File: config.mk
export PLATFORM = ihp-sg13g2
export DESIGN_NAME = mux_scan_ctrl
export DESIGN_NICKNAME = d
export VERILOG_FILES = /design/src/rtl/mux_scan_ctrl.sv
export SDC_FILE = /design/constraint.sdc
export NUM_CORES = 1
export LEC_CHECK = 0
export ABC_AREA = 1
export BUFFER_PORTS_ARGS = -buffer_cell sg13g2_buf_2
export CORE_MARGIN = 20
export CORE_UTILIZATION = 55
export DETAILED_ROUTE_END_ITERATION = 10
export GPL_ROUTABILITY_DRIVEN = 0
export GPL_TIMING_DRIVEN = 0
export PLACE_DENSITY = 0.86
export SLEW_MARGIN = 20
export SYNTH_ARGS = -nofsm -noshare
export SYNTH_HDL_FRONTEND = slang
export SYNTH_SLANG_ARGS = --single-unit
File: constraint.sdc
create_clock -name clk -period 1.9 [get_ports clk]
set_input_delay 0.475 -clock clk [delete_from_list [all_inputs] [get_ports clk]]
set_output_delay 0.475 -clock clk [all_outputs]
set_load 0.01 [all_outputs]
File: src/rtl/mux_scan_ctrl.sv
// Scan controller for mux8to1: latches a word, walks the select 0..7, samples y into captured.
// Define MUX_SCAN_CHECK_EN to build the per-bit comparison (err_mask/err); otherwise they read 0.
module mux_scan_ctrl #(
    parameter int unsigned SETTLE = 1
) (
    input  logic       clk,
    input  logic       rst_n,
    input  logic       start,
    input  logic [7:0] data_in,
    output logic [7:0] d,
    output logic [2:0] s,
    input  logic       y,
    output logic       busy,
    output logic       done,
    output logic [7:0] captured,
    output logic [7:0] err_mask,
    output logic       err
);

    typedef enum logic [1:0] {IDLE, WAIT, CAPTURE, FINISH} state_t;

    localparam logic [3:0] CNT_INIT = 4'(SETTLE - 1);

    state_t     state_q, state_d;
    logic [7:0] dat_q, dat_d;
    logic [2:0] sel_q, sel_d;
    logic [3:0] cnt_q, cnt_d;
    logic [7:0] cap_q, cap_d;
`ifdef MUX_SCAN_CHECK_EN
    logic [7:0] mask_q, mask_d;
    logic       err_q, err_d;
`endif

    always_ff @(posedge clk or negedge rst_n) begin
        if (!rst_n) begin
            state_q <= IDLE;
            dat_q   <= '0;
            sel_q   <= '0;
            cnt_q   <= '0;
            cap_q   <= '0;
`ifdef MUX_SCAN_CHECK_EN
            mask_q  <= '0;
            err_q   <= 1'b0;
`endif
        end else begin
            state_q <= state_d;
            dat_q   <= dat_d;
            sel_q   <= sel_d;
            cnt_q   <= cnt_d;
            cap_q   <= cap_d;
`ifdef MUX_SCAN_CHECK_EN
            mask_q  <= mask_d;
            err_q   <= err_d;
`endif
        end
    end

    always_comb begin
        state_d = state_q;
        dat_d   = dat_q;
        sel_d   = sel_q;
        cnt_d   = cnt_q;
        cap_d   = cap_q;
`ifdef MUX_SCAN_CHECK_EN
        mask_d  = mask_q;
        err_d   = err_q;
`endif
        case (state_q)
            IDLE: begin
                if (start) begin
                    state_d = WAIT;
                    dat_d   = data_in;
                    sel_d   = '0;
                    cnt_d   = CNT_INIT;
                    cap_d   = '0;
`ifdef MUX_SCAN_CHECK_EN
                    mask_d  = '0;
                    err_d   = 1'b0;
`endif
                end
            end
            WAIT: begin
                if (cnt_q == '0) state_d = CAPTURE;
                else             cnt_d   = cnt_q - 4'd1;
            end
            CAPTURE: begin
                // y has had SETTLE full cycles on this select value
                cap_d[sel_q] = y;
`ifdef MUX_SCAN_CHECK_EN
                mask_d[sel_q] = y ^ dat_q[sel_q];
`endif
                if (sel_q == 3'd7) begin
                    state_d = FINISH;
                end else begin
                    sel_d   = sel_q + 3'd1;
                    cnt_d   = CNT_INIT;
                    state_d = WAIT;
                end
            end
            FINISH: begin
`ifdef MUX_SCAN_CHECK_EN
                err_d = |mask_q;
`endif
                state_d = IDLE;
            end
            default: state_d = IDLE;
        endcase
    end

    assign d        = dat_q;
    assign s        = sel_q;
    assign busy     = (state_q == WAIT) || (state_q == CAPTURE);
    assign done     = (state_q == FINISH);
    assign captured = cap_q;
`ifdef MUX_SCAN_CHECK_EN
    assign err_mask = mask_q;
    assign err      = err_q;
`else
    assign err_mask = '0;
    assign err      = 1'b0;
`endif

endmodule

Word-level counts from Yosys, hierarchy flattened
Cells that the tools add are included.

storage, ports and cells
  bits in registers = 25
  input bits = 12
  output and inout bits = 30

cells by class
  add/subtract/negate cells = 2
  $lt $le $gt $ge = 2
  equality and inequality tests = 8
  mux-type cells = 16
  reduce and logical (&&, ||, !) cells = 11

operators by type and width
  cell                                                                count
  case mux 8 bit (2 select lines)                                     1
  two-way mux 4 bit                                                   3
  case mux 4 bit (3 select lines)                                     1
  bitwise mux 8 bit                                                   1
  two-way mux 8 bit                                                   1
  != test 2 bit (second input constant)                               4
  case mux 2 bit (4 select lines)                                     1
  two-way mux 2 bit                                                   3
  two-way mux 3 bit                                                   2
  case mux 3 bit (2 select lines)                                     1
  AND reduction 2 bit                                                 3
  == test 2 bit (second input constant)                               2
  logical NOT 4 bit                                                   1
  < comparator 3 x 4 -> 1 bit (second input constant)                 1
  AND reduction 4 bit                                                 1
  subtractor 4 x 1 -> 4 bit (second input constant)                   1
  adder 3 x 1 -> 3 bit (second input constant)                        1
  demux 1 bit (select 3 bit)                                          1
  == test 3 bit (second input constant)                               1
  greater-or-equal comparator 3 x 1 -> 1 bit (second input constant)  1
  AND reduction 3 bit                                                 1
  nonzero test 3 bit                                                  1
  == test 2 x 1 -> 1 bit (second input constant)                      1
  logical NOT 2 bit                                                   1
  4 further kinds                                                     4

Logic depth before layout (Yosys ltp)
Gate-level depths: netlist of the first run.

  word-level depth = 6
  mapped depth = 7
  mapped depth without buffers = 7

Worst setup path after synthesis of the first run
No wires, ideal clock.

  path kind = input-to-reg
  start point = input port start
  end point = register cnt_q[2]
  library setup time = 0.119 ns
  data arrival time = 0.855 ns
  data required time = 1.781 ns
  path slack = 0.926 ns
  stages on the path = 7
  path buffers = 0
  cells stage by stage = inv_1 -> nand2_1 -> nand2_1 -> nor2_1 -> nand2_2 -> nand2_1 -> nand2_1

between the ends
  longest elaborated chain between the ends = 2

ends and longest elaborated chain
  item                                  line  text
  from (decl)                           8     input logic start,
  != test 2 bit (no source line)        --
  AND reduction 4 bit (no source line)  --
  to (signal assigned)                  49    cnt_q <= cnt_d;
  to (decl)                             27    logic [3:0] cnt_q, cnt_d;

No other way between the ends.
A chain may end at the register's enable or synchronous reset.

Worst setup path after layout of the first run
  start point = register state_q[0]
  end point = output port busy

between the ends
  longest elaborated chain between the ends = 2
  elaborated cells on any way between the ends = 3

ends and longest elaborated chain
  item                                                     line  text
  from (decl)                                              24    state_t state_q, state_d;
  from (signal assigned)                                   46    state_q <= state_d;
  == test 2 x 1 -> 1 bit or == test 2 bit (tied branches)  112   assign busy = (state_q == WAIT) || (state_q == CAPTURE);
  logical OR 1 bit (*)                                     112
  to (decl)                                                13    output logic busy,

Mark *: on every way between the ends. The rest lies on a longest branch, timed or not.

==> results.md, run 1 <==
- Vias per cell: 5.33
- Startpoint Class: register
- CP max stage delay: ~280 ps
- Core Box Area: between 3000 and 4000 sq um
- # diodes: 0
- Hold-critical path depth: 2
- Post-Synthesis Cells: 139
- Post-CTS Setup Inserts: 0
- Status: finished, final reports clean
- Cell row count: 16
- I/O Buffers: 32
- RSZ-0062 raised after global routing: false
- Metal4 wire len: 44 microns
- Share of cells above drive strength 1: 0.245
- Setup-failing EPs final: 0
- Period minus WS final: around 1300 ps
- Post-Place Setup Slack: between 500 and 600 ps
- Max_cap viols: 0
- Share of the synthesized area in the top cell type: 0.547
- Post-synthesis sequential area ratio: 0.547
- # resized after CTS: 0
- Io pins: 42
- Register area: 1220 sq um
- First-pass GRT wire length: about 6600 microns
- Top cells by area, synth: dfrbpq_1 55%, nand2_1 11%, mux2_1 6.5%
- Tap cells: 0
- Most frequent cells in the layout: 37 x buf_2, 33 x nand2_1, 25 x dfrbpq_1, 14 x buf_1, 13 x inv_1
- Max Fanout on Critical Path: 7
- Detailed-route DRC error count: 0
- Final WL: 4230 microns
- TNS Setup: 0 ps
- Worst hold endpoint: captured[7]
- DP HPWL: 3440 microns
- Largest net degree at the start of global routing: 9
- Skew final: between 15 and 20 ps
- CP Class: register to output pin
- Critical Path AT: around 860 ps
- Filler cells: about 180
- Clock-pin slew on the worst setup and hold paths: around 90 ps
- CTS tree: done
- WL Metal2: about 2200 microns
- # hold bufs at CTS: 0
- Slew HR: 0.911
- Reg2Reg Capture Point: d[4]
- Drt wl/cell: roughly 22 microns
- Synth cell types: 19
- Worst-path cell chain: nand2_1 > nand2_1 > buf_2
- Worst-margin pin slew: ~220 ps
- CP max-delay cell: dfrbpq_1
- Final critical-path share of the clock period: 0.704
- Multi-input logic area: around 850 sq um
- Depth of the most critical reg-to-reg path: 5
- Hold_sp: captured[7]
- Final nets: about 200
- GRT Total Usage: 0.0567
- Worst hold-check path type: register to register
- P&R area growth vs syn: 20.0%
- Vias in the first global route: 1,042
- #FFs+latches synth: 25
- Grt total ovfl: 0
- Final hold vios: 0
- Worst r2r src: state_q[0]
- Total power: approximately 1.8 mW
- Clock network latency to the later pin of the worst-skew pair: 210 ps
- Critical path required time: about 1400 ps
- CTS root buffer: buf_2
- Die Area: 10,800 sq um
- CTS H-tree depth: 2
- Mapped cell area: 2240 sq um
- Initial antenna violation count: 0
- Max-fanout violation count: 0
- Via count: about 1,000
- TritonCTS Sinks: 25
- Endpoint type of the worst setup path: output pin
- Metal3 wire len: about 2000 microns
- YS warnings: 1
- Uppermost routed layer: Metal4
- Clock Tree Buf Depth: 2
- R2R setup slack: approximately 770 ps
- Static leakage: approximately 87 nW
- CTS Buf Count: 5
- Most common cell after layout, fill and taps aside: buf_2
- Setup ws final: 562 ps
- Top FF cell, synth: dfrbpq_1
- Initial Util: 0.584
- Starting DRT DRC Count: ~50
- Synth Area per Inst: about 16 sq um
- Fmax achieved: 0.748 GHz
- Die Wd: about 100 microns
- Max VDD drop: 0.00359 V
- CP most frequent cell: nand2_1
- Pins Over Slew Limit: 0
- PD cells: between 600 and 700 nW/um^2
- Initial DRT Pass Iterations: 4
- Routed Antenna Nets: 0
- Die Ht: between 100 and 150 microns
- Area leader, netlist: dfrbpq_1
-- synth_stat cells (3+ instances only) --
cell and number:
o21ai_1 8, nor2_1 11, nor2_2 3, inv_1 10
nand3_1 7, mux2_1 8, a21oi_1 10, nor3_1 4
nand2_1 33, buf_1 9, dfrbpq_1 25, nand2_2 4
-- state kept, by name, summed over array words and instances, names as in the netlist --
name,cells
s,3
cnt_q,4
state_q,2
d,8
captured,8
-- power breakdown --
part | internal, mW | switching, mW
clock | 0.0578 | 0.110
sequential | 0.977 | 0.0981
combinational | 0.271 | 0.315
-- cells by family (layout without fill, tap and decap cells) --
| logic type | after synthesis | in the layout | share of synthesized area |
|---|---|---|---|
| multiplexers | 8 | 8 | 0.0649 |
| flip-flops | 25 | 25 | 0.547 |
| AND/OR/NAND/NOR | 65 | 65 | 0.236 |
| buffers and inverters | 21 | 66 | 0.0689 |
| AO/OA/AOI/OAI | 18 | 18 | 0.0730 |
| other | 1 | 9 | 0.00324 |
| XOR/XNOR | 1 | 1 | 0.00649 |
-- stage by stage --
stage | std cells | cell area, sq um | util | hold WS [ps]
2_1_floorplan | 147 | 2300 | - | 283
3_3_place_gp | 179 | 2590 | 0.675 | 283
3_5_place_dp | 184 | 2620 | 0.684 | 291
4_1_cts | 192 | 2680 | 0.700 | 318
5_1_grt | 192 | 2680 | 0.700 | 336
6_report | 192 | 2680 | 0.700 | 313
-- layout make-up --
| type | count | area share |
|---|---|---|
| tie cells | 9 | 0.0243 |
| plain buffers | 10 | 0.0331 |
| repair buffers | 37 | 0.122 |
| flip-flops and latches | 25 | 0.456 |
| multi-input cells | 92 | 0.317 |
| clock inverters | 3 | 0.00609 |
| clock buffers | 5 | 0.0169 |
| inverters | 11 | 0.0243 |
-- routing by layer --
metal   track usage  up-vias
Metal1            -      557
Metal2        0.139      456
Metal3       0.0936       10
Metal4            0        0
Metal5            0        -
-- worst max path at each step --
stage / startpoint / end / cells past startpoint
finish: state_q[0] / busy / 3
floorplan: start / cnt_q[2] / 7
detailed placement: rst_n / captured[0] / 4
CTS: state_q[0] / busy / 3
global placement: start / cnt_q[2] / 8
global route: state_q[0] / busy / 3
-- worst max-delay path: cells and delay by family (launching register included) --
kind / cells / cell delay (ps)
flops: 1 / 280
simple gates: 2 / 280
buf+inv: 1 / 90
Power figures use the tool's default switching activity.
==> run 2: changes to the inputs <==
- CORE_ASPECT_RATIO: not set -> 0.8
- CORE_UTILIZATION: 55 -> 46
- PLACE_DENSITY: 0.86 -> 0.76
- clock period: 1.9 -> 1.13 ns (I/O delays scaled with it)
==> run 2 against run 1 <==
Sequential power up 70%. Clock power up 120%. Setup slack worse by 500 ps. Register-to-register slack worse by 670 ps. Power up 74%. Largest power group unchanged.
==> results.md, run 2 (synthesized netlist as in run 1, its figures left out) <==
- Sequential Power Share: 0.572 (-0.016)
- Io pins: 42 (unchanged)
- Initial antenna violation count: 0 (unchanged)
- Design Area, Final: 2750 sq um (+2.3%)
- Worst hold-check path type: primary input to register
- Post-Place Setup Slack: -12.2 ps (-554 ps)
- Metal3 wire len: 2160 microns (+6.7%)
- Core Box Area: 4410 sq um (+15%)
- DP HPWL: 3510 microns (+1.9%)
- Switching Power: 0.888 mW (+70%)
- Status: finished, final reports clean
- Grt total ovfl: 0 (unchanged)
- P_int: 2.30 mW (+76%)
- Initial Util: 0.507 (-0.0764)
- Critical path required time: 850 ps (-570 ps)
- WL Metal2: 2150 microns (-0.23%)
- Final WL: 4370 microns (+3.3%)
- P&R area growth vs syn: 22.7%
- CTS root buffer: buf_4
- Detailed-route DRC error count: 0 (unchanged)
- CTS Buf Count: 5 (unchanged)
- Multi-input logic area: 855 sq um (+0.43%)
- TNS Setup: 0 ps (unchanged)
- Filler cells: 234 (+27%)
- Max_cap viols: 0 (unchanged)
- Starting DRT DRC Count: 57 (+12%)
- CTS tree: done
- Share of cells above drive strength 1: 0.250 (+0.00521)
- Drt wl/cell: 22.3 microns (+1.2%)
- Vias per cell: 5.30 (-0.51%)
- Clock-pin slew on the worst setup and hold paths: 50 ps (-40 ps)
- Total power: 3.19 mW (+74%)
- Via count: 1,039 (+1.6%)
- Non-Filler Instances: 196 (+2.1%)
- R2R setup slack: 100 ps (-670 ps)
- Fmax achieved: ~0.94 GHz
- # diodes: 0 (unchanged)
- # hold bufs at CTS: 0 (unchanged)
- Metal4 wire len: 53 microns (+20%)
- Pins Over Slew Limit: 0 (unchanged)
- Routed Antenna Nets: 0 (unchanged)
- Placed cell area: 2620 sq um (unchanged)
- Critical Path AT: 780 ps (-80 ps)
- CTS H-tree depth: 2 (unchanged)
- CP max stage delay: 250 ps (-30 ps)
- Slew HR: 0.907 (-0.00434)
- PD cells: 1160 nW/um^2 (+70%)
- GRT Total Usage: 0.0499 (-0.00683)
- Final nets: 207 (+2.0%)
- Startpoint Class: register
- Die Wd: 118 microns (+14%)
- Cell row count: 15 (-1)
- Clock Tree Buf Depth: 2 (unchanged)
- Max-fanout violation count: 0 (unchanged)
- Dpl cells: 184 (unchanged)
- Initial DRT Pass Iterations: 4 (unchanged)
- Worst-margin pin slew: 233 ps (+10.9 ps)
- Setup ws final: 64.5 ps (-498 ps)
- Most frequent cells in the layout: 32 x nand2_1, 32 x buf_2, 24 x dfrbpq_1, 18 x buf_1, 13 x inv_1
- Endpoint type of the worst setup path: output pin
- Period minus WS final: 1070 ps
- Die Area: 12,100 sq um (+12%)
- CP max-delay cell: dfrbpq_1
- Clock network latency to the later pin of the worst-skew pair: 190 ps (-20 ps)
- First-pass GRT wire length: 6620 microns (-0.44%)
- RSZ-0062 raised after global routing: false
- Final critical-path share of the clock period: 0.943
- I/O Buffers: 32 (unchanged)
- Tap cells: 0 (unchanged)
- Final hold vios: 0 (unchanged)
- Vias in the first global route: 1,059 (+1.6%)
- Setup-failing EPs final: 0 (unchanged)
- CP Class: register to output pin
- TritonCTS Sinks: 25 (unchanged)
- Register area: 1230 sq um (+0.15%)
- Skew final: 2.82 ps (-14.9 ps)
- Largest net degree at the start of global routing: 9 (unchanged)
- Worst-path cell chain: nor2_2 > inv_1 > nand2_1 > buf_2
- Max Fanout on Critical Path: 7 (unchanged)
- Max VDD drop: 0.00848 V (+140%)
- Die Ht: 102 microns (-1.3%)
- Clock power frac: 0.115 (+0.023)
- Net Sw Frac: 0.279 (-0.00715)
- Comb pwr share: 0.313 (-0.008)
- Static leakage: 118 nW (+36%)
[run 2: layout make-up]
cell class | count | area share
clock inverter | 3 | 0.00595
tie | 9 | 0.0238
sequential | 25 | 0.447
buffer | 10 | 0.0324
timing repair buffer | 41 | 0.130
multi-input combinational | 92 | 0.311
inverter | 11 | 0.0238
clock buffer | 5 | 0.0264
[run 2: layer usage]
metal,global-route usage,part of all wire
Metal3,0.0876,0.50
Metal4,0,0.012
Metal2,0.115,0.49
Metal5,0,0
[run 2: path summary, 6_finish.rpt]
check	start	end	cells after the start
worst max-delay path	state_q[0]	busy	4
worst min register to register	captured[2]	captured[2]	2
min in group asynchronous	rst_n	s[1]	2
worst max register to register	state_q[0]	d[6]	5
max in group asynchronous	rst_n	captured[3]	4
worst min-delay path	data_in[0]	d[0]	2
[run 2: through the flow]
step | util | hold slack [ps]
6_report | 0.623 | 281
2_1_floorplan | - | 283
3_5_place_dp | 0.595 | 294
5_1_grt | 0.623 | 272
4_1_cts | 0.616 | 273
3_3_place_gp | 0.586 | 283
[run 2: worst max-delay path: cells and delay by family (launching register included)]
family,cells,cell delay [ps]
buffers and inverters,2,150
and+or+nand+nor,2,180
DFF,1,250
[run 2: power groups by stage]
stage / sequential (mW) / clock (mW) / combinational [mW]
after floorplan: 1.85 / 0 / 0.571
after global placement: 1.82 / 0 / 0.953
after detailed placement: 1.84 / 0 / 0.984
after CTS: 1.82 / 0.377 / 0.997
after global routing: 1.85 / 0.409 / 1.11
final: 1.82 / 0.367 / 0.998
[run 2: timing repair]
action / in CTS / in global routing
setup endpoints to repair: 1 / 9
setup buffers: 0 / 4
gates resized for setup: 1 / 1
pin swaps: 0 / 1
==> run 3: changes to the inputs <==
--- a/config.mk
+++ b/config.mk
@@ -9,5 +9,7 @@
 export BUFFER_PORTS_ARGS = -buffer_cell sg13g2_buf_2
+export CELL_PAD_IN_SITES_DETAIL_PLACEMENT = 1
+export CELL_PAD_IN_SITES_GLOBAL_PLACEMENT = 2
 export CORE_ASPECT_RATIO = 0.8
 export CORE_MARGIN = 20
-export CORE_UTILIZATION = 46
+export CORE_UTILIZATION = 29
 export DETAILED_ROUTE_END_ITERATION = 10
@@ -15,3 +17,3 @@
 export GPL_TIMING_DRIVEN = 0
-export PLACE_DENSITY = 0.76
+export PLACE_DENSITY_LB_ADDON = 0.1
 export SLEW_MARGIN = 20
==> constraint.sdc (replaced) <==
create_clock -name clk -period 1.13 [get_ports clk]
set_input_delay 0.226 -clock clk [delete_from_list [all_inputs] [get_ports clk]]
set_output_delay 0.226 -clock clk [all_outputs]
set_load 0.01 [all_outputs]
==> run 3 against run 2 <==
Final cell count shrank 1.5%. Power grew 0.15%. Register-to-register slack gained 70 ps. Setup slack gained 68 ps. Non-clock buffer count shrank 3. First-iteration DRC count shrank 12%. Count of clock-buffer cells in the layout is the same. Sequential share of layout area grew 0.29 points. Via count shrank 0.29%. Clock power is essentially flat. Critical path type unchanged.
==> results.md, run 3 (synthesized netlist as in run 1, its figures left out) <==
- Worst-margin pin slew: 243 ps (+10.5 ps)
- CTS H-tree depth: 2 (unchanged)
- Most common cell after layout, fill and taps aside: buf_2
- # hold bufs at CTS: 0 (unchanged)
- Final critical-path share of the clock period: 0.883 (-0.0602)
- Worst hold-check path type: primary input to register
- TritonCTS Sinks: 25 (unchanged)
- Clock-pin slew on the worst setup and hold paths: 50 ps (about the same)
- Util after Layout: 0.368 (-0.255)
- Initial antenna violation count: 0 (unchanged)
- Detailed-route DRC error count: 0 (unchanged)
- Io pins: 42 (unchanged)
- Starting DRT DRC Count: 50 (-12%)
- Drt wl/cell: 25.1 microns (+13%)
- Slew HR: 0.903 (-0.00418)
- # diodes: 0 (unchanged)
- Final hold vios: 0 (unchanged)
- Metal4 wire len: 30 microns (-43%)
- PD cells: 1170 nW/um^2 (+0.95%)
- CTS Buf Count: 5 (unchanged)
- DP HPWL: 3950 microns (+13%)
- Initial Util: 0.302 (-0.205)
- Startpoint Class: register
- Pins Over Slew Limit: 0 (unchanged)
- Max-fanout violation count: 0 (unchanged)
- TNS Setup: 0 ps (unchanged)
- Tap cells: 0 (unchanged)
- Most frequent cells in the layout: 33 x buf_2, 32 x nand2_1, 25 x dfrbpq_1, 14 x buf_1, 13 x inv_1
- Via count: 1,036 (-0.29%)
- Critical Path AT: 770 ps (about the same)
- Share of cells above drive strength 1: 0.254 (+0.00389)
- P&R area growth vs syn: 21.7%
- Status: finished, final reports clean
- Fmax achieved: 1.00 GHz (+6.8%)
- GRT Total Usage: 0.0425 (-0.00744)
- Max_cap viols: 0 (unchanged)
- Routed Antenna Nets: 0 (unchanged)
- Max Fanout on Critical Path: 4 (-3)
- I/O Buffers: 32 (unchanged)
- Clock network latency to the later pin of the worst-skew pair: 190 ps (about the same)
- RSZ-0062 raised after global routing: false
- Endpoint type of the worst setup path: output pin
- Period minus WS final: 997 ps (-68.0 ps)
- Cell row count: 20 (+5)
- CP Class: register to output pin
- Final WL: 4840 microns (+11%)
- Final nets: 204 (-1.4%)
- Max VDD drop: 0.00848 V (about the same)
- Setup-failing EPs final: 0 (unchanged)
- WL Metal2: 2310 microns (+7.4%)
- Metal3 wire len: 2500 microns (+16%)
- Static leakage: 286 nW (+140%)
- First-pass GRT wire length: 7750 microns (+17%)
- Vias in the first global route: 1,217 (+15%)
- Critical path required time: 900 ps (+50 ps)
- Hold WS: 227 ps (-53.2 ps)
- Grt total ovfl: 0 (unchanged)
- Skew final: 3.45 ps (+0.630 ps)
- Die Ht: 119 microns (+16%)
- Clock Tree Buf Depth: 2 (unchanged)
- Core Box Area: 7400 sq um (+68%)
- Die Area: 16,400 sq um (+36%)
- CTS tree: done
- Vias per cell: 5.37 (+1.3%)
- Largest net degree at the start of global routing: 9 (unchanged)
- Die Wd: 138 microns (+17%)
- Initial DRT Pass Iterations: 4 (unchanged)
- CTS root buffer: buf_4
## run 3: changes by cell type in the layout (fill, tap and decap cells not counted), sizes merged
cell	previous run	this run
buf	56	53
## run 3: worst max-delay path, stage by stage, from the launching register on
cell and delay (ps):
dfrbpq_1 250, inv_4 50, nor2_2 90, inv_1 60, nand2_1 40, buf_2 90
## run 3: per-layer routing
metal | global-route usage | vias to the layer above | share of wire
Metal5 | 0 | - | 0
Metal4 | 0 | 0 | 0.0062
Metal3 | 0.0761 | 2 | 0.52
Metal2 | 0.0962 | 475 | 0.48
Metal1 | - | 559 | -
## run 3: layout make-up
class                           instances  area, sq um
Fill cell                             550         4680
Sequential cell                        25         1220
Multi-Input combinational cell         92          855
Timing Repair Buffer                   38          336
Buffer                                 10         88.9
Clock buffer                            5         72.6
Inverter                               11         65.3
Tie cell                                9         65.3
Clock inverter                          3         16.3
## run 3: power by group
part	switching, mW	internal (mW)
sequential	0.165	1.65
combinational	0.540	0.465
clock	0.198	0.172
## run 3: metrics by stage
step           instances  total power, mW  worst slack, ps  instance area, sq um
2_1_floorplan        147             2.42              327                  2300
3_3_place_gp         179             2.80              186                  2590
3_5_place_dp         184             2.86             11.6                  2620
4_1_cts              193             3.24             33.7                  2720
5_1_grt              193             3.40             56.2                  2720
6_report             193             3.19              133                  2720
## run 3: worst paths after layout
| path | cells past startpoint | endpoint | startpoint | slack [ps] |
|---|---|---|---|---|
| hold / removal | 2 | d[4] | data_in[4] | 230 |
| max in group asynchronous | 3 | cnt_q[2] | rst_n | 460 |
| min in group asynchronous | 2 | s[1] | rst_n | 350 |
| hold reg to reg | 2 | captured[0] | captured[0] | 310 |
| setup reg to reg | 7 | cnt_q[2] | s[0] | 170 |
| setup / recovery | 5 | busy | state_q[1] | 130 |
## run 3: what timing repair did
item,in CTS,in global routing
pin swaps,1,0
endpoints found under the setup margin,3,2
endpoints found under the hold margin,0,0
resized for setup,0,2
setup buffers,1,0
